<file path="src/rtl/multicycle_control_fsm.sv">
// Multi-cycle control sequencer for the RISC-V datapath: fetch/decode/execute/
// memory/writeback with a shared-memory handshake, illegal-opcode trap and retire counter.
module multicycle_control_fsm #(
  parameter int ALUOP_W         = 2,
  parameter int CNT_W           = 32,
  parameter int TRAP_ON_ILLEGAL = 1
) (
  input  logic               clk,
  input  logic               rst,
  input  logic [6:0]         opcode,
  input  logic [2:0]         funct3,
  input  logic               zero,
  input  logic               mem_ready,
  output logic               mem_req,
  output logic               mem_we,
  output logic               adr_src,
  output logic               ir_write,
  output logic               pc_write,
  output logic               reg_write,
  output logic [1:0]         alu_src_a,
  output logic [1:0]         alu_src_b,
  output logic [ALUOP_W-1:0] alu_op,
  output logic [1:0]         result_src,
  output logic               illegal_instr,
  output logic [3:0]         state_o,
  output logic [CNT_W-1:0]   instret
);

  localparam logic [3:0] S_FETCH    = 4'd0;
  localparam logic [3:0] S_DECODE   = 4'd1;
  localparam logic [3:0] S_MEMADR   = 4'd2;
  localparam logic [3:0] S_MEMREAD  = 4'd3;
  localparam logic [3:0] S_MEMWB    = 4'd4;
  localparam logic [3:0] S_MEMWRITE = 4'd5;
  localparam logic [3:0] S_EXEC_R   = 4'd6;
  localparam logic [3:0] S_EXEC_I   = 4'd7;
  localparam logic [3:0] S_ALUWB    = 4'd8;
  localparam logic [3:0] S_BRANCH   = 4'd9;
  localparam logic [3:0] S_JAL      = 4'd10;
  localparam logic [3:0] S_TRAP     = 4'd11;

  localparam logic [6:0] OP_LW   = 7'b0000011;
  localparam logic [6:0] OP_SW   = 7'b0100011;
  localparam logic [6:0] OP_R    = 7'b0110011;
  localparam logic [6:0] OP_I    = 7'b0010011;
  localparam logic [6:0] OP_BR   = 7'b1100011;
  localparam logic [6:0] OP_JAL  = 7'b1101111;

  localparam logic [ALUOP_W-1:0] ALU_ADD = ALUOP_W'(0);
  localparam logic [ALUOP_W-1:0] ALU_SUB = ALUOP_W'(1);
  localparam logic [ALUOP_W-1:0] ALU_FN  = ALUOP_W'(2);

  logic [3:0]         state_reg, state_next;
  logic [CNT_W-1:0]   instret_reg;
  logic               opcode_legal;
  logic               retire;

  logic               mem_req_next, mem_we_next, adr_src_next, ir_write_next;
  logic               pc_write_next, reg_write_next, illegal_next;
  logic [1:0]         alu_src_a_next, alu_src_b_next, result_src_next;
  logic [ALUOP_W-1:0] alu_op_next;

  always_comb begin
    opcode_legal = (opcode == OP_LW) || (opcode == OP_SW) || (opcode == OP_R) ||
                   (opcode == OP_I)  || (opcode == OP_BR) || (opcode == OP_JAL);
  end

  always_comb begin
    state_next = S_FETCH;
    case (state_reg)
      S_FETCH:    state_next = mem_ready ? S_DECODE : S_FETCH;
      S_DECODE: begin
        case (opcode)
          OP_LW, OP_SW: state_next = S_MEMADR;
          OP_R:         state_next = S_EXEC_R;
          OP_I:         state_next = S_EXEC_I;
          OP_BR:        state_next = S_BRANCH;
          OP_JAL:       state_next = S_JAL;
          default:      state_next = (TRAP_ON_ILLEGAL != 0) ? S_TRAP : S_FETCH;
        endcase
      end
      // Opcode is held in IR, so it still selects the load/store path here.
      S_MEMADR: begin
        if (opcode == OP_LW)      state_next = S_MEMREAD;
        else if (opcode == OP_SW) state_next = S_MEMWRITE;
        else                      state_next = S_FETCH;
      end
      S_MEMREAD:  state_next = mem_ready ? S_MEMWB : S_MEMREAD;
      S_MEMWB:    state_next = S_FETCH;
      S_MEMWRITE: state_next = mem_ready ? S_FETCH : S_MEMWRITE;
      S_EXEC_R:   state_next = S_ALUWB;
      S_EXEC_I:   state_next = S_ALUWB;
      S_ALUWB:    state_next = S_FETCH;
      S_BRANCH:   state_next = S_FETCH;
      S_JAL:      state_next = S_ALUWB;
      S_TRAP:     state_next = S_TRAP;
      default:    state_next = S_FETCH;
    endcase
  end

  always_comb begin
    mem_req_next    = 1'b0;
    mem_we_next     = 1'b0;
    adr_src_next    = 1'b0;
    ir_write_next   = 1'b0;
    pc_write_next   = 1'b0;
    reg_write_next  = 1'b0;
    illegal_next    = 1'b0;
    alu_src_a_next  = 2'b00;
    alu_src_b_next  = 2'b00;
    result_src_next = 2'b00;
    alu_op_next     = ALU_ADD;
    case (state_reg)
      S_FETCH: begin
        mem_req_next    = 1'b1;
        alu_src_b_next  = 2'b10;
        result_src_next = 2'b10;
        ir_write_next   = mem_ready;
        pc_write_next   = mem_ready;
      end
      S_DECODE: begin
        alu_src_a_next = 2'b01;
        alu_src_b_next = 2'b01;
        illegal_next   = ~opcode_legal;
      end
      S_MEMADR: begin
        alu_src_a_next = 2'b10;
        alu_src_b_next = 2'b01;
      end
      S_MEMREAD: begin
        mem_req_next = 1'b1;
        adr_src_next = 1'b1;
      end
      S_MEMWB: begin
        result_src_next = 2'b01;
        reg_write_next  = 1'b1;
      end
      S_MEMWRITE: begin
        mem_req_next = 1'b1;
        mem_we_next  = 1'b1;
        adr_src_next = 1'b1;
      end
      S_EXEC_R: begin
        alu_src_a_next = 2'b10;
        alu_op_next    = ALU_FN;
      end
      S_EXEC_I: begin
        alu_src_a_next = 2'b10;
        alu_src_b_next = 2'b01;
        alu_op_next    = ALU_FN;
      end
      S_ALUWB: reg_write_next = 1'b1;
      S_BRANCH: begin
        alu_src_a_next = 2'b10;
        alu_op_next    = ALU_SUB;
        pc_write_next  = ((funct3 == 3'b000) && zero) || ((funct3 == 3'b001) && !zero);
        illegal_next   = (funct3 != 3'b000) && (funct3 != 3'b001);
      end
      // Target was computed into ALUOut during DECODE; ALUWB then links OldPC+4.
      S_JAL: begin
        alu_src_a_next = 2'b01;
        alu_src_b_next = 2'b10;
        pc_write_next  = 1'b1;
      end
      S_TRAP:  illegal_next = 1'b1;
      default: ;
    endcase
  end

  // Reset blanks every output in the reset cycle, abandoning any memory request.
  always_comb begin
    mem_req       = mem_req_next   & ~rst;
    mem_we        = mem_we_next    & ~rst;
    adr_src       = adr_src_next   & ~rst;
    ir_write      = ir_write_next  & ~rst;
    pc_write      = pc_write_next  & ~rst;
    reg_write     = reg_write_next & ~rst;
    illegal_instr = illegal_next   & ~rst;
    alu_src_a     = rst ? 2'b00 : alu_src_a_next;
    alu_src_b     = rst ? 2'b00 : alu_src_b_next;
    result_src    = rst ? 2'b00 : result_src_next;
    alu_op        = rst ? ALU_ADD : alu_op_next;
    state_o       = rst ? S_FETCH : state_reg;
    instret       = rst ? '0 : instret_reg;
  end

  always_comb begin
    retire = (state_reg == S_MEMWB) || (state_reg == S_ALUWB) ||
             (state_reg == S_BRANCH) || ((state_reg == S_MEMWRITE) && mem_ready);
  end

  always_ff @(posedge clk) begin
    if (rst) begin
      state_reg   <= S_FETCH;
      instret_reg <= '0;
    end else begin
      state_reg <= state_next;
      if (retire) instret_reg <= instret_reg + CNT_W'(1);
    end
  end

endmodule

</file>
<file path="config.mk">
export PLATFORM = ihp-sg13g2
export DESIGN_NAME = multicycle_control_fsm
export DESIGN_NICKNAME = d
export VERILOG_FILES = /design/src/rtl/multicycle_control_fsm.sv
export SDC_FILE = /design/constraint.sdc
export NUM_CORES = 1
export LEC_CHECK = 0
export BUFFER_PORTS_ARGS = -buffer_cell sg13g2_buf_2
export CORE_UTILIZATION = 50
export CTS_CLUSTER_DIAMETER = 50
export DETAILED_ROUTE_END_ITERATION = 16
export GPL_TIMING_DRIVEN = 0
export HOLD_SLACK_MARGIN = 0.08
export PLACE_DENSITY = 0.89
export SETUP_SLACK_MARGIN = 0.05
export SLEW_MARGIN = 20
export SYNTH_ARGS = -nofsm -noshare
export SYNTH_HDL_FRONTEND = slang
export SYNTH_SLANG_ARGS = --single-unit
</file>
<file path="constraint.sdc">
create_clock -name clk -period 1.5 [get_ports clk]
set_clock_uncertainty 0.2 [all_clocks]
set_input_delay 0.075 -clock clk [delete_from_list [all_inputs] [get_ports clk]]
set_output_delay 0.075 -clock clk [all_outputs]
set_load 0.05 [all_outputs]
</file>
<file path="ihp-sg13g2_excerpts/config.mk">
# Some lines of ihp-sg13g2/config.mk
# The design's config.mk overrides what is set with ?=.
export DONT_USE_CELLS += \
sg13g2_lgcp_1 \
sg13g2_sighold \
sg13g2_slgcp_1 \
sg13g2_dfrbp_2
export IO_PLACER_V ?= Metal2
export IO_PLACER_H ?= Metal3
export MIN_ROUTING_LAYER    ?= Metal2
export MAX_ROUTING_LAYER    ?= Metal5
</file>
<file path="ihp-sg13g2_excerpts/tech.lef">
# Some lines of ihp-sg13g2/lef/sg13g2_tech.lef
LAYER Metal1
  TYPE ROUTING ;
  DIRECTION HORIZONTAL ;
  PITCH 0.42 ;
  WIDTH 0.16 ;
END Metal1
LAYER Metal2
  TYPE ROUTING ;
  DIRECTION VERTICAL ;
  PITCH 0.48 ;
  WIDTH 0.20 ;
END Metal2
LAYER Metal3
  TYPE ROUTING ;
  DIRECTION HORIZONTAL ;
  PITCH 0.42 ;
  WIDTH 0.20 ;
END Metal3
LAYER Metal4
  TYPE ROUTING ;
  DIRECTION VERTICAL ;
  PITCH 0.48 ;
  WIDTH 0.20 ;
END Metal4
LAYER Metal5
  TYPE ROUTING ;
  DIRECTION HORIZONTAL ;
  PITCH 0.42 ;
  WIDTH 0.20 ;
END Metal5
# Some lines of ihp-sg13g2/lef/sg13g2_stdcell.lef
SITE CoreSite
  CLASS CORE ;
  SIZE 0.48 BY 3.78 ;
END CoreSite
</file>
<file path="ihp-sg13g2_excerpts/setRC.tcl">
# Some lines of ihp-sg13g2/setRC.tcl
# kohm/um and pF/um, for estimates until the routed wires are extracted.
set_layer_rc -layer Metal2 -resistance 2.53519E-03 -capacitance 1.69121E-04
set_layer_rc -layer Metal3 -resistance 1.54329E-03 -capacitance 1.82832E-04
set_layer_rc -layer Metal4 -resistance 6.31424E-04 -capacitance 1.66454E-04
set_layer_rc -layer Metal5 -resistance 6.84051E-04 -capacitance 8.57431E-05
set_wire_rc -signal -resistance 2.07259E-03 -capacitance 1.73072E-04
set_wire_rc -clock -resistance 2.48603E-03 -capacitance 1.44812E-04
</file>
<file path="ihp-sg13g2_excerpts/cells.lib">
/* Parts of the Liberty data used for synthesis and timing (excerpt, values as in the source). It
   holds, for a selection of cell families, the type with the most instances after synthesis (run
   1). Some cells of the worst setup path after layout (run 1) are included. Some of that path's
   arcs have their delay table, with only the index points near the path's slews and loads. Of an
   arc's conditions, only those that set its delay on the path are kept. The other tables are
   samples, cut to their first index points. Everything else is left out. */
/* ihp-sg13g2/lib/sg13g2_stdcell_typ_1p20V_25C.lib */
library (sg13g2_stdcell_typ_1p20V_25C) {
  delay_model : table_lookup;
  capacitive_load_unit (1,pf);
  leakage_power_unit : "1pW";
  time_unit : "1ns";
  voltage_unit : "1V";
  nom_temperature : 25;
  nom_voltage : 1.2;
  operating_conditions (sg13g2_stdcell_typ_1p20V_25C) {
    process : 1;
    temperature : 25;
    voltage : 1.2;
  }
  lu_table_template (TIMING_DELAY_7x7ds1) {
    variable_1 : input_net_transition;
    variable_2 : total_output_net_capacitance;
  }
  power_lut_template (passive_POWER_7x1ds1) {
    variable_1 : input_transition_time;
  }
  cell (sg13g2_a21oi_1) {
    area : 9.072;
    cell_leakage_power : 114.477;
    pin (Y) {
      direction : "output";
      function : "!((A1*A2)+B1)";
    }
    pin (A1) {
      direction : "input";
      capacitance : 0.00301392;
    }
    pin (A2) {
      direction : "input";
      capacitance : 0.00304949;
    }
    pin (B1) {
      direction : "input";
      capacitance : 0.00287829;
    }
  }
  cell (sg13g2_buf_16) {
    area : 45.36;
    pin (X) {
      direction : "output";
      function : "A";
      timing () {
        related_pin : "A";
        timing_sense : positive_unate;
        timing_type : combinational;
        cell_fall (TIMING_DELAY_7x7ds1) {
          index_1 ("0.0186, 0.0966, 0.174");
          index_2 ("0.001, 0.3744");
          values ( \
            "0.0631229, 0.12956", \
            "0.100157, 0.167888", \
            "0.124746, 0.194519" \
          );
        }
      }
    }
    pin (A) {
      direction : "input";
      capacitance : 0.0170499;
    }
  }
  cell (sg13g2_dfrbpq_1) {
    area : 48.9888;
    cell_leakage_power : 510.516;
    pin (Q) {
      direction : "output";
      function : "IQ";
    }
    pin (CLK) {
      direction : "input";
      capacitance : 0.00276968;
      internal_power () {
        rise_power (passive_POWER_7x1ds1) {
          index_1 ("0.0186, 0.0966, 0.174");
          values ( \
            "0.0110468, 0.0106605, 0.0106869" \
          );
        }
      }
    }
    pin (D) {
      direction : "input";
      capacitance : 0.00141962;
    }
    pin (RESET_B) {
      direction : "input";
      capacitance : 0.00508666;
    }
    ff (IQ,IQN) {
      clear : "RESET_B'";
      clocked_on : "CLK";
      next_state : "D";
    }
  }
  cell (sg13g2_dfrbpq_2) {
    area : 50.8032;
    pin (Q) {
      direction : "output";
      function : "IQ";
      timing () {
        related_pin : "CLK";
        timing_sense : non_unate;
        timing_type : rising_edge;
        cell_rise (TIMING_DELAY_7x7ds1) {
          index_1 ("0.0186, 0.0966");
          index_2 ("0.001, 0.0468");
          values ( \
            "0.167479, 0.239245", \
            "0.205028, 0.276785" \
          );
        }
      }
    }
    pin (CLK) {
      direction : "input";
      capacitance : 0.00277906;
    }
    pin (D) {
      direction : "input";
      capacitance : 0.00142328;
    }
    pin (RESET_B) {
      direction : "input";
      capacitance : 0.00513072;
    }
    ff (IQ,IQN) {
      clear : "RESET_B'";
      clocked_on : "CLK";
      next_state : "D";
    }
  }
  cell (sg13g2_mux2_1) {
    area : 18.144;
    pin (X) {
      direction : "output";
      function : "(!S*A0)+(S*A1)";
      timing () {
        related_pin : "S";
        timing_sense : negative_unate;
        timing_type : combinational;
        when : "(A0 * !A1)";
        cell_fall (TIMING_DELAY_7x7ds1) {
          index_1 ("0.0186, 0.0966");
          index_2 ("0.001, 0.0234");
          values ( \
            "0.138607, 0.204684", \
            "0.171992, 0.237997" \
          );
        }
      }
    }
    pin (A0) {
      direction : "input";
      capacitance : 0.00278055;
    }
    pin (A1) {
      direction : "input";
      capacitance : 0.00288461;
    }
    pin (S) {
      direction : "input";
      capacitance : 0.00505031;
    }
  }
  cell (sg13g2_nand4_1) {
    area : 10.8864;
    cell_leakage_power : 91.5718;
    pin (Y) {
      direction : "output";
      function : "!(A*B*C*D)";
      timing () {
        related_pin : "D";
        timing_sense : negative_unate;
        timing_type : combinational;
        cell_fall (TIMING_DELAY_7x7ds1) {
          index_1 ("0.0186, 0.0966");
          index_2 ("0.001, 0.0234");
          values ( \
            "0.0829563, 0.26089", \
            "0.108794, 0.289985" \
          );
        }
      }
    }
    pin (A) {
      direction : "input";
      capacitance : 0.00287103;
    }
    pin (B) {
      direction : "input";
      capacitance : 0.00301034;
    }
    pin (C) {
      direction : "input";
      capacitance : 0.00302907;
    }
    pin (D) {
      direction : "input";
      capacitance : 0.00299934;
    }
  }
  cell (sg13g2_nor2_1) {
    area : 7.2576;
    cell_leakage_power : 82.9235;
    pin (Y) {
      direction : "output";
      function : "!(A+B)";
    }
    pin (A) {
      direction : "input";
      capacitance : 0.00304068;
    }
    pin (B) {
      direction : "input";
      capacitance : 0.00291906;
    }
  }
  cell (sg13g2_nor3_2) {
    area : 16.3296;
    pin (Y) {
      direction : "output";
      function : "!(A+B+C)";
      timing () {
        related_pin : "A";
        timing_sense : negative_unate;
        timing_type : combinational;
        cell_rise (TIMING_DELAY_7x7ds1) {
          index_1 ("0.0186, 0.0966");
          index_2 ("0.001, 0.0468, 0.078");
          values ( \
            "0.0698204, 0.274513, 0.411829", \
            "0.0948904, 0.301871, 0.439684" \
          );
        }
      }
    }
    pin (A) {
      direction : "input";
      capacitance : 0.00575969;
    }
    pin (B) {
      direction : "input";
      capacitance : 0.0057518;
    }
    pin (C) {
      direction : "input";
      capacitance : 0.00557185;
    }
  }
  cell (sg13g2_o21ai_1) {
    area : 9.072;
    cell_leakage_power : 126.64;
    pin (Y) {
      direction : "output";
      function : "!((A1+A2)*B1)";
    }
    pin (A1) {
      direction : "input";
      capacitance : 0.00337155;
    }
    pin (A2) {
      direction : "input";
      capacitance : 0.0033406;
    }
    pin (B1) {
      direction : "input";
      capacitance : 0.00320963;
    }
  }
  cell (sg13g2_or4_1) {
    area : 14.5152;
    pin (X) {
      direction : "output";
      function : "(A+B+C+D)";
      timing () {
        related_pin : "C";
        timing_sense : positive_unate;
        timing_type : combinational;
        cell_fall (TIMING_DELAY_7x7ds1) {
          index_1 ("0.0186, 0.0966");
          index_2 ("0.001, 0.0234");
          values ( \
            "0.166238, 0.252877", \
            "0.191865, 0.279143" \
          );
        }
      }
    }
    pin (A) {
      direction : "input";
      capacitance : 0.00258785;
    }
    pin (B) {
      direction : "input";
      capacitance : 0.00249715;
    }
    pin (C) {
      direction : "input";
      capacitance : 0.00246439;
    }
    pin (D) {
      direction : "input";
      capacitance : 0.00238229;
    }
  }
}
</file>
Word level (Yosys, flattened, before mapping)
Cells that the tools add are included.
Word-level totals
  bits in writable memories: 0
  bits in latches: 0
  bits in registers: 36
  memories: 0
  word-level logic and storage cells: 82
  bits in read-only memories: 0
Cells by class
  reductions and logical operators: 27
  multiply operators: 0
  bitwise gates (word level): 9
  multiplexer cells: 24
  equal/unequal tests: 19
  shift-type cells: 0
  div/mod/pow operators: 0
  $lt $le $gt $ge: 0
  add/subtract/negate cells: 1
Operator list (number)
  $add A32 B1 Y32 const B: 1
  $mux W32: 1
  $pmux W4 S7: 1
  $pmux W4 S5: 1
  $eq A4 B3 Y1 const B: 4
  $eq A4 B4 Y1 const B: 4
  $pmux W2 S2: 4
  $eq A7 B6 Y1 const B: 2
  $eq A7 B7 Y1 const B: 2
  $mux W3: 4
  $reduce_or A2 Y1: 6
  $logic_or A1 B1 Y1: 9
  $reduce_or A3 Y1: 3
  $eq A4 B2 Y1 const B: 2
  $mux W2: 4
  $and A1 B1 Y1: 7
  $eq A7 B2 Y1 const B: 1
  $eq A7 B5 Y1 const B: 1
  $mux W1: 6
  $pmux W1 S3: 2
  $eq A4 B1 Y1 const B: 1
  $logic_and A1 B1 Y1: 4
  $logic_not A4 Y1: 1
  $mux W4: 1
  other kinds (7): 8

Depth between registers and ports, before layout
Gate-level depths: netlist (run 1).
  word-level depth: 9
  depth in mapped cells: 8
  mapped depth without buffers: 5

Worst setup path after synthesis (run 1)
OpenSTA, ideal clock, no wires.
  path kind: register to output
  start point: reg state_reg[1]
  end point: out mem_req
  arrival time: 1.350 ns
  path slack: -0.125 ns
  data required time: 1.225 ns
  stages on the path, launching flop included: 6
  cell sequence: dfrbpq_1 buf_2 buf_1 xnor2_1 nor3_1 or2_1
Between the ends
  cells in the longest elaborated chain, start to end: 4
Ends and longest elaborated chain
  start, declared: RTL line 53  | logic [3:0] state_reg, state_next;
  start signal, assigned: RTL line 197  | state_reg <= state_next;
  $eq A4 B3 Y1 (tied with other cells): RTL line 113  | case (state_reg)
  $reduce_or A3 Y1 (no source line) (*)
  $mux W1 (*): RTL line 113
  $and A1 B1 Y1 (*): RTL line 172  | mem_req = mem_req_next & ~rst;
  end, declared: RTL line 14  | output logic mem_req,
Every way passes the cells marked *; elsewhere a longest branch is shown, timed or not.

Final worst setup path (run 1)
  start point: reg instret_reg[10]
  end point: reg instret_reg[22]
Between the ends
  cells in the longest elaborated chain, start to end: 1
Ends and longest elaborated chain
  start, declared: RTL line 54  | logic [CNT_W-1:0] instret_reg;
  start signal, assigned: RTL line 198  | if (retire) instret_reg <= instret_reg + CNT_W'(1);
  $add A32 B1 Y32: RTL line 198
Every way passes these cells.
A chain may end at the register's enable or synchronous reset.

Cells and area after synthesis (run 1), for the excerpt's cell types
Instances and area
  nor2_1: number 43, total area 312.1 µm²
  dfrbpq_1: number 36, total area 1763.6 µm²
  nand4_1: number 20, total area 217.7 µm²
  a21oi_1: number 16, total area 145.2 µm²
  o21ai_1: number 15, total area 136.1 µm²
  or4_1: number 6, total area 87.1 µm²
  mux2_1: number 5, total area 90.7 µm²
  nor3_2: number 3, total area 49.0 µm²
  other types (28): number 182, total area 1810.7 µm²
  total: number 326, total area 4612.1 µm²

Slew, load and delay along the final worst setup path (run 1)
Extracted parasitics: loads include the wires, and delays are computed at the effective capacitance, not at the whole load.
Start of the path
  path kind: register to register
  clock arrival at the launching flip-flop: 0.2216 ns
Arcs
  dfrbpq_2: timing arc CLK -> Q, edges rise -> rise, wire delay to the input 0.0000 ns, input slew 0.0400 ns, fanout 2, load capacitance 0.0105 pF, arc delay 0.1926 ns
  nand4_1: timing arc D -> Y, edges rise -> fall, wire delay to the input 0.0002 ns, input slew 0.0356 ns, fanout 2, load capacitance 0.0086 pF, arc delay 0.1495 ns
  buf_1: timing arc A -> X, edges fall -> fall, wire delay to the input 0.0001 ns, input slew 0.1272 ns, fanout 2, load capacitance 0.0079 pF, arc delay 0.1109 ns
  or2_1: timing arc B -> X, edges fall -> fall, wire delay to the input 0.0001 ns, input slew 0.0364 ns, fanout 4, load capacitance 0.0163 pF, arc delay 0.1375 ns
  or4_1: timing arc C -> X, edges fall -> fall, wire delay to the input 0.0001 ns, input slew 0.0677 ns, fanout 1, load capacitance 0.0107 pF, arc delay 0.2199 ns
  buf_8: timing arc A -> X, edges fall -> fall, wire delay to the input 0.0001 ns, input slew 0.0651 ns, fanout 2, load capacitance 0.0325 pF, arc delay 0.0963 ns
  buf_16: timing arc A -> X, edges fall -> fall, wire delay to the input 0.0004 ns, input slew 0.0284 ns, fanout 6, load capacitance 0.0344 pF, arc delay 0.0737 ns
  nor3_2: timing arc A -> Y, edges fall -> rise, wire delay to the input 0.0003 ns, input slew 0.0225 ns, fanout 1, load capacitance 0.0066 pF, arc delay 0.0963 ns
  mux2_1: timing arc S -> X, edges rise -> fall, wire delay to the input 0.0000 ns, input slew 0.0822 ns, fanout 1, load capacitance 0.0036 pF, arc delay 0.1734 ns
At the end point
  arrival time: 1.4728 ns
  data required time: 1.4100 ns
  path slack: -0.0628 ns

==> results.py, run 1 <==
metrics = {
    "status": {
        "status": "finished with violations",
        "failed_checks": "setup timing",
    },
    "setup_path": {
        "critPathKind": "register to register",
        "cp-startpoint": "instret_reg[10]",
        "regToRegSetupSlack_ps": -60,
        "crit_path_end_kind": "register",
        "reg2reg_depth": 8,
        "r2r-start": "instret_reg[10]",
        "cp-start-kind": "register",
        "reg2reg_to": "instret_reg[22]",
        "critPathMaxFanout": 6,
        "cp.arrival_ps": 1470,
        "required_ps": 1410,
    },
    "sta": {
        "hold_slack_ps": 95.60,
        "min_period_over_period": 1.042,
        "setup_tns_ps": -330.9,
        "rsz0062_at_grt": "true",
        "layout_min_cycle_time_ps": 1563,
        "max_freq_ghz": 0.6399,
        "timing.final.ws_setup_ps": -62.81,
        "fanout_violations": 0,
        "hold_violations": 0,
        "finalSetupViolations": 10,
        "relSlewSlack": 0.9151,
        "drv_slew": 0,
        "worstMarginPinSlew_ps": 213.0,
    },
    "power": {
        "pwr-share-seq": 0.516,
        "cellInternalPower_mw": 1.955,
        "ir_drop_mv": 3.474,
        "cellPowerDensity_nw_per_um2": 338.1,
        "leakagePower_nw": 173.1,
        "clkPwrFrac": 0.180,
        "p_switching_uw": 632.0,
        "swShare": 0.2443,
        "p_comb_frac": 0.305,
        "total_power_mw": 2.587,
    },
    "synth": {
        "synth_common_cells": "43 x nor2_1, 36 x dfrbpq_1, 28 x nor2b_1, 20 x nand4_1, 17 x nor3_1",
        "syn_inst": 326,
        "synth_cell_types": 36,
        "synth-seq-area-share": 0.3824,
        "syn_area_per_cell_um2": 14.15,
        "synth_top_area_share": 0.3824,
        "synth_most_common_cell": "nor2_1",
        "synth.area.top_cells": "dfrbpq_1 38%, nor2_1 6.8%, nor2b_1 5.5%",
        "yosysTopAreaCell": "dfrbpq_1",
        "ys.flop_type": "dfrbpq_1",
        "ys_ff_latch": 36,
        "synth.cell_area_um2": 4612,
        "ys_warn_count": 1,
    },
    "route": {
        "drt_iter0_drc": 344,
        "viasPerCell": 6.206,
        "dr.pass1.iters": 4,
        "dr_total_vias": 3339,
        "drt_wl_total_um": 14470,
        "drc": 0,
        "routedWlPerCell_um": 26.90,
        "drtAntennaViolNets": 0,
    },
    "floorplanning": {
        "pin_count": 65,
        "die-area_um2": 17170,
        "die_w_um": 131.0,
        "start_util": 0.5110,
        "placeableCoreArea_um2": 9027,
        "die_y_um": 131.0,
        "n_tap_cell": 0,
        "num_rows": 25,
    },
    "placement": {
        "dpl.hpwl_um": 8167,
        "placed_cell_area_um2": 5612,
        "portBuffers": 63,
        "place_congestion": 0.5817,
        "pre_cts_ws_ps": -376.1,
    },
    "grt": {
        "grt_max_degree": 9,
        "antenna_found_initial": 0,
        "gr-total-overflow": 0,
        "grt_pass1_wl_um": 19960,
        "grtUsageTotal": 0.1020,
        "grt_pass1_vias": 3052,
    },
    "cells_and_area": {
        "nets": 550,
        "register_area_um2": 1787,
        "area_growth_pct": 65.93,
        "fill_cells": 279,
        "diodes": 0,
        "multi_input_area_um2": 2742,
        "largest_register_ffs": 32,
        "layout-drive-gt1-share": 0.3271,
        "final_design_area_no_fill_um2": 7653,
    },
    "clock_tree": {
        "root_buffer": "buf_4",
        "cts_buffers": 9,
        "htree_levels": 3,
        "cts_num_sinks": 36,
        "cts_tree": "built",
        "clk_latency_ps": 220,
        "clockBufferDepth": 2,
        "clk_pin_slew_ps": 40,
    },
    "run": {
        "cap_violations": 0,
    },
    "min_path": {
        "hp-class": "input port to register",
        "hold_start": "rst",
        "hold_end": "instret_reg[20]",
        "hold-path-cell-count": 4,
    },
}
## worst max-delay path by stage
stage / endpoint / depth (start not counted) / slack (ps)
after detailed placement: instret_reg[22] / 10 / -380
after floorplan: instret_reg[22] / 6 / 60
after global routing: instret_reg[19] / 8 / -130
after CTS: instret_reg[22] / 10 / -40
final: instret_reg[22] / 8 / -60
after global placement: instret_reg[22] / 6 / -50
## area by class of cell
class / instances / area share
clock buffers: 9 / 0.01707
clock inverters: 4 / 0.002845
plain buffers: 22 / 0.05382
tie cells: 36 / 0.03414
multi-input cells: 252 / 0.3582
repair buffers: 165 / 0.2888
flip-flops and latches: 36 / 0.2335
inverters: 14 / 0.01162
## stage by stage
stage | cells | util
2_1_floorplan | 361 | -
3_3_place_gp | 424 | 0.6048
3_5_place_dp | 445 | 0.6217
4_1_cts | 518 | 0.7534
5_1_grt | 538 | 0.8478
6_report | 538 | 0.8478
## cells in the final DEF (no fill, tap or decap), types with 6 or more instances in the layout
master,synthesis,layout
buf_1,13,63
nor3_2,3,12
buf_8,1,31
inv_1,13,17
nand3_1,13,13
nand2_1,13,11
xnor2_1,13,13
a21oi_1,16,10
dfrbpq_2,0,13
buf_4,4,16
a21oi_2,1,7
xor2_1,6,6
nor2_2,0,6
nand2b_1,12,7
buf_2,5,62
buf_16,0,13
o21ai_1,15,15
or4_1,6,6
nor3_1,17,8
dfrbpq_1,36,23
nor2b_1,28,28
dlygate4sd3_1,0,11
and2_1,6,6
nor2_1,43,37
tiehi,1,36
nand4_1,20,20
## repair_timing
item,4_1_cts,5_1_grt
endpoints found under the hold margin,7,0
hold buffers,12,0
endpoints found under the setup margin,48,60
pin swaps,27,43
gates cloned,0,0
gates resized for setup,83,78
setup buffers,50,24
## kinds of logic after synthesis
group / Yosys count / share of synthesized area
and+or+nand+nor: 191 / 0.3942
AOI/OAI and AO/OA: 37 / 0.07748
buffers and inverters: 37 / 0.06491
DFF: 36 / 0.3824
xor gates and xnor gates: 19 / 0.05980
muxes: 5 / 0.01967
other: 1 / 0.001574
## worst max-delay path, stage by stage (launching register included)
cell and delay (ps):
dfrbpq_2 190, nand4_1 150, buf_1 110, or2_1 140, or4_1 220, buf_8 100, buf_16 70, nor3_2 100
mux2_1 170
## power by group through the flow
| stage | Sequential, mW | Clock, mW | Combinational [mW] |
|---|---|---|---|
| 2_1_floorplan | 1.34 | 0 | 0.285 |
| 3_3_place_gp | 1.34 | 0 | 0.382 |
| 3_5_place_dp | 1.34 | 0 | 0.407 |
| 4_1_cts | 1.33 | 0.465 | 0.571 |
| 5_1_grt | 1.33 | 0.510 | 0.828 |
| 6_report | 1.33 | 0.466 | 0.788 |
## per-layer routing
metal	up-vias	routed length, um	global-route usage
Metal4	5	1392	0.006062
Metal3	231	5639	0.1389
Metal2	1554	7424	0.2835
Metal1	1549	-	-
Metal5	-	18	0
Power figures use the tool's default switching activity.
==> run 2, diff against run 1 <==
--- a/config.mk
+++ b/config.mk
@@ -6,12 +6,12 @@
 export NUM_CORES = 1
 export LEC_CHECK = 0
 export BUFFER_PORTS_ARGS = -buffer_cell sg13g2_buf_2
-export CORE_UTILIZATION = 50
+export CORE_UTILIZATION = 45
 export CTS_CLUSTER_DIAMETER = 50
 export DETAILED_ROUTE_END_ITERATION = 16
 export GPL_TIMING_DRIVEN = 0
 export HOLD_SLACK_MARGIN = 0.08
-export PLACE_DENSITY = 0.89
+export PLACE_DENSITY = 0.82
 export SETUP_SLACK_MARGIN = 0.05
 export SLEW_MARGIN = 20
 export SYNTH_ARGS = -nofsm -noshare
==> results.py, run 2 (synthesized netlist as in run 1, its figures left out) <==
metrics = {
    "setup_path": {
        "crit_top_cell": "nand4_1",
        "critPathMaxFanout": 8,
        "cp-start-kind": "register",
        "cp.arrival_ps": 1520,
        "critPathKind": "register to register",
        "regToRegSetupSlack_ps": -120,
        "critical_path.top_delay_family": "simple AND/OR/NAND/NOR gates",
        "crit_chain": "nand4_1 -> buf_1 -> nor3_2 -> nand4_1 -> buf_4 -> buf_8 -> or3_1 -> a21oi_2",
        "reg2reg_depth": 8,
        "cp_num_buf_inv": 3,
        "required_ps": 1400,
        "cp_slowest_cell": "nand4_1",
        "reg2reg_to": "instret_reg[30]",
        "r2r-start": "instret_reg[8]",
        "crit_path_end_kind": "register",
        "critical-path-max-stage-delay_ps": 200,
    },
    "clock_tree": {
        "clk_latency_ps": 230,
        "clk_pin_slew_ps": 40,
        "root_buffer": "buf_4",
        "cts_num_sinks": 36,
        "cts_tree": "built",
        "clockBufferDepth": 2,
        "htree_levels": 3,
        "cts_buffers": 9,
    },
    "placement": {
        "portBuffers": 63,
        "place_congestion": 0.5889,
        "dpl.hpwl_um": 8605,
    },
    "sta": {
        "fanout_violations": 0,
        "hold_violations": 0,
        "rsz0062_at_grt": "true",
        "relSlewSlack": 0.8981,
        "layout_min_cycle_time_ps": 1617,
        "hold_slack_ps": 100.3,
        "finalSetupViolations": 19,
        "drv_slew": 0,
        "max_freq_ghz": 0.6183,
        "min_period_over_period": 1.078,
        "worstMarginPinSlew_ps": 255.5,
        "timing.final.ws_setup_ps": -117.3,
    },
    "grt": {
        "grt_pass1_vias": 2971,
        "antenna_found_initial": 0,
        "grt_max_degree": 9,
        "grt_pass1_wl_um": 20220,
        "gr-total-overflow": 0,
        "grtUsageTotal": 0.09917,
    },
    "cells_and_area": {
        "area_growth_pct": 67.15,
        "fill_cells": 388,
        "largest_register_ffs": 32,
        "mostFrequentLayoutCell": "buf_2",
        "final_cell_mix": "67 x buf_2, 61 x buf_1, 36 x tiehi",
        "diodes": 0,
        "layout-drive-gt1-share": 0.3475,
        "nets": 553,
    },
    "power": {
        "leakagePower_nw": 218.6,
        "cellPowerDensity_nw_per_um2": 337.2,
        "total_power_mw": 2.600,
        "ir_drop_mv": 6.309,
    },
    "route": {
        "viasPerCell": 6.185,
        "dr_total_vias": 3346,
        "drc": 0,
        "routedWlPerCell_um": 27.89,
        "drt_iter0_drc": 364,
        "drt_wl_total_um": 15090,
        "drtAntennaViolNets": 0,
        "dr.pass1.iters": 5,
    },
    "floorplanning": {
        "num_rows": 26,
        "die_w_um": 136.2,
        "start_util": 0.4656,
        "die-area_um2": 18560,
        "n_tap_cell": 0,
        "pin_count": 65,
        "placeableCoreArea_um2": 9907,
        "die_y_um": 136.2,
    },
    "status": {
        "status": "finished with violations",
        "failed_checks": "setup timing",
    },
    "min_path": {
        "hold_start": "mem_ready",
        "hp-class": "input port to register",
        "hold_end": "state_reg[0]",
        "hold-path-cell-count": 6,
    },
    "run": {
        "cap_violations": 0,
    },
}
[run 2: cell count changes in the layout (fill, tap and decap cells not counted), moves of 2 or more]
cell,change
buf_1,-2
buf_2,+5
buf_8,+2
dfrbpq_1,-2
dfrbpq_2,+2
nor2_1,-2
nor2_2,+2
nor4_1,-2
nor4_2,+2
[run 2: area by class of cell]
cell class,count,area [um^2],share of cell area
multi-input combinational,252,2776,0.3601
timing repair buffer,168,2257,0.2928
sequential,36,1791,0.2323
buffer,22,382.8,0.04966
tie,36,261.3,0.03389
clock buffer,9,130.6,0.01695
inverter,14,88.91,0.01153
clock inverter,4,21.77,0.002824
[run 2: worst min-delay path, stage by stage]
cell and delay (ps):
buf_2 80, nand2b_1 40, mux2_1 90, nor3_1 40, nor3_1 80, a21oi_1 80
[run 2: per-stage QoR]
stage          setup slack (ps)  cells  cell area (um^2)  setup TNS, ps    util
6_report                 -117.3    541              7709          -1262  0.7782
5_1_grt                  -186.1    541              7709          -2829  0.7782
2_1_floorplan             59.68    361              4888              0       -
3_3_place_gp             -77.07    424              5460         -380.6  0.5511
4_1_cts                  -67.59    517              6868         -169.4  0.6932
3_5_place_dp             -407.5    445              5612          -5653  0.5665
[run 2: what timing repair did]
item	in CTS	in global routing
endpoints found under the setup margin	46	59
hold endpoints to repair	7	0
hold buffers	11	0
setup buffers	49	27
resized for setup	97	86
pin swaps	33	38
[run 2: power breakdown]
group	total, mW	internal, mW	switching [mW]
Sequential	1.33	1.32	0.00816
Combinational	0.803	0.414	0.389
Clock	0.465	0.228	0.237
Total	2.60	1.97	0.634
[run 2: how the worst max path moves through the flow]
stage,endpoint,start,depth (start not counted),slack [ps]
detailed placement,instret_reg[20],state_reg[3],10,-410
CTS,instret_reg[22],instret_reg[2],8,-70
global placement,instret_reg[30],instret_reg[8],6,-80
floorplan,instret_reg[22],instret_reg[8],6,60
finish,instret_reg[30],instret_reg[8],8,-120
global route,instret_reg[30],instret_reg[8],8,-190
[run 2: per-layer routing]
metal,GRT usage,up-vias,routed length (um)
Metal5,0,-,5
Metal4,0.004073,2,1805
Metal3,0.1337,248,5712
Metal2,0.2767,1545,7565
Metal1,-,1551,-
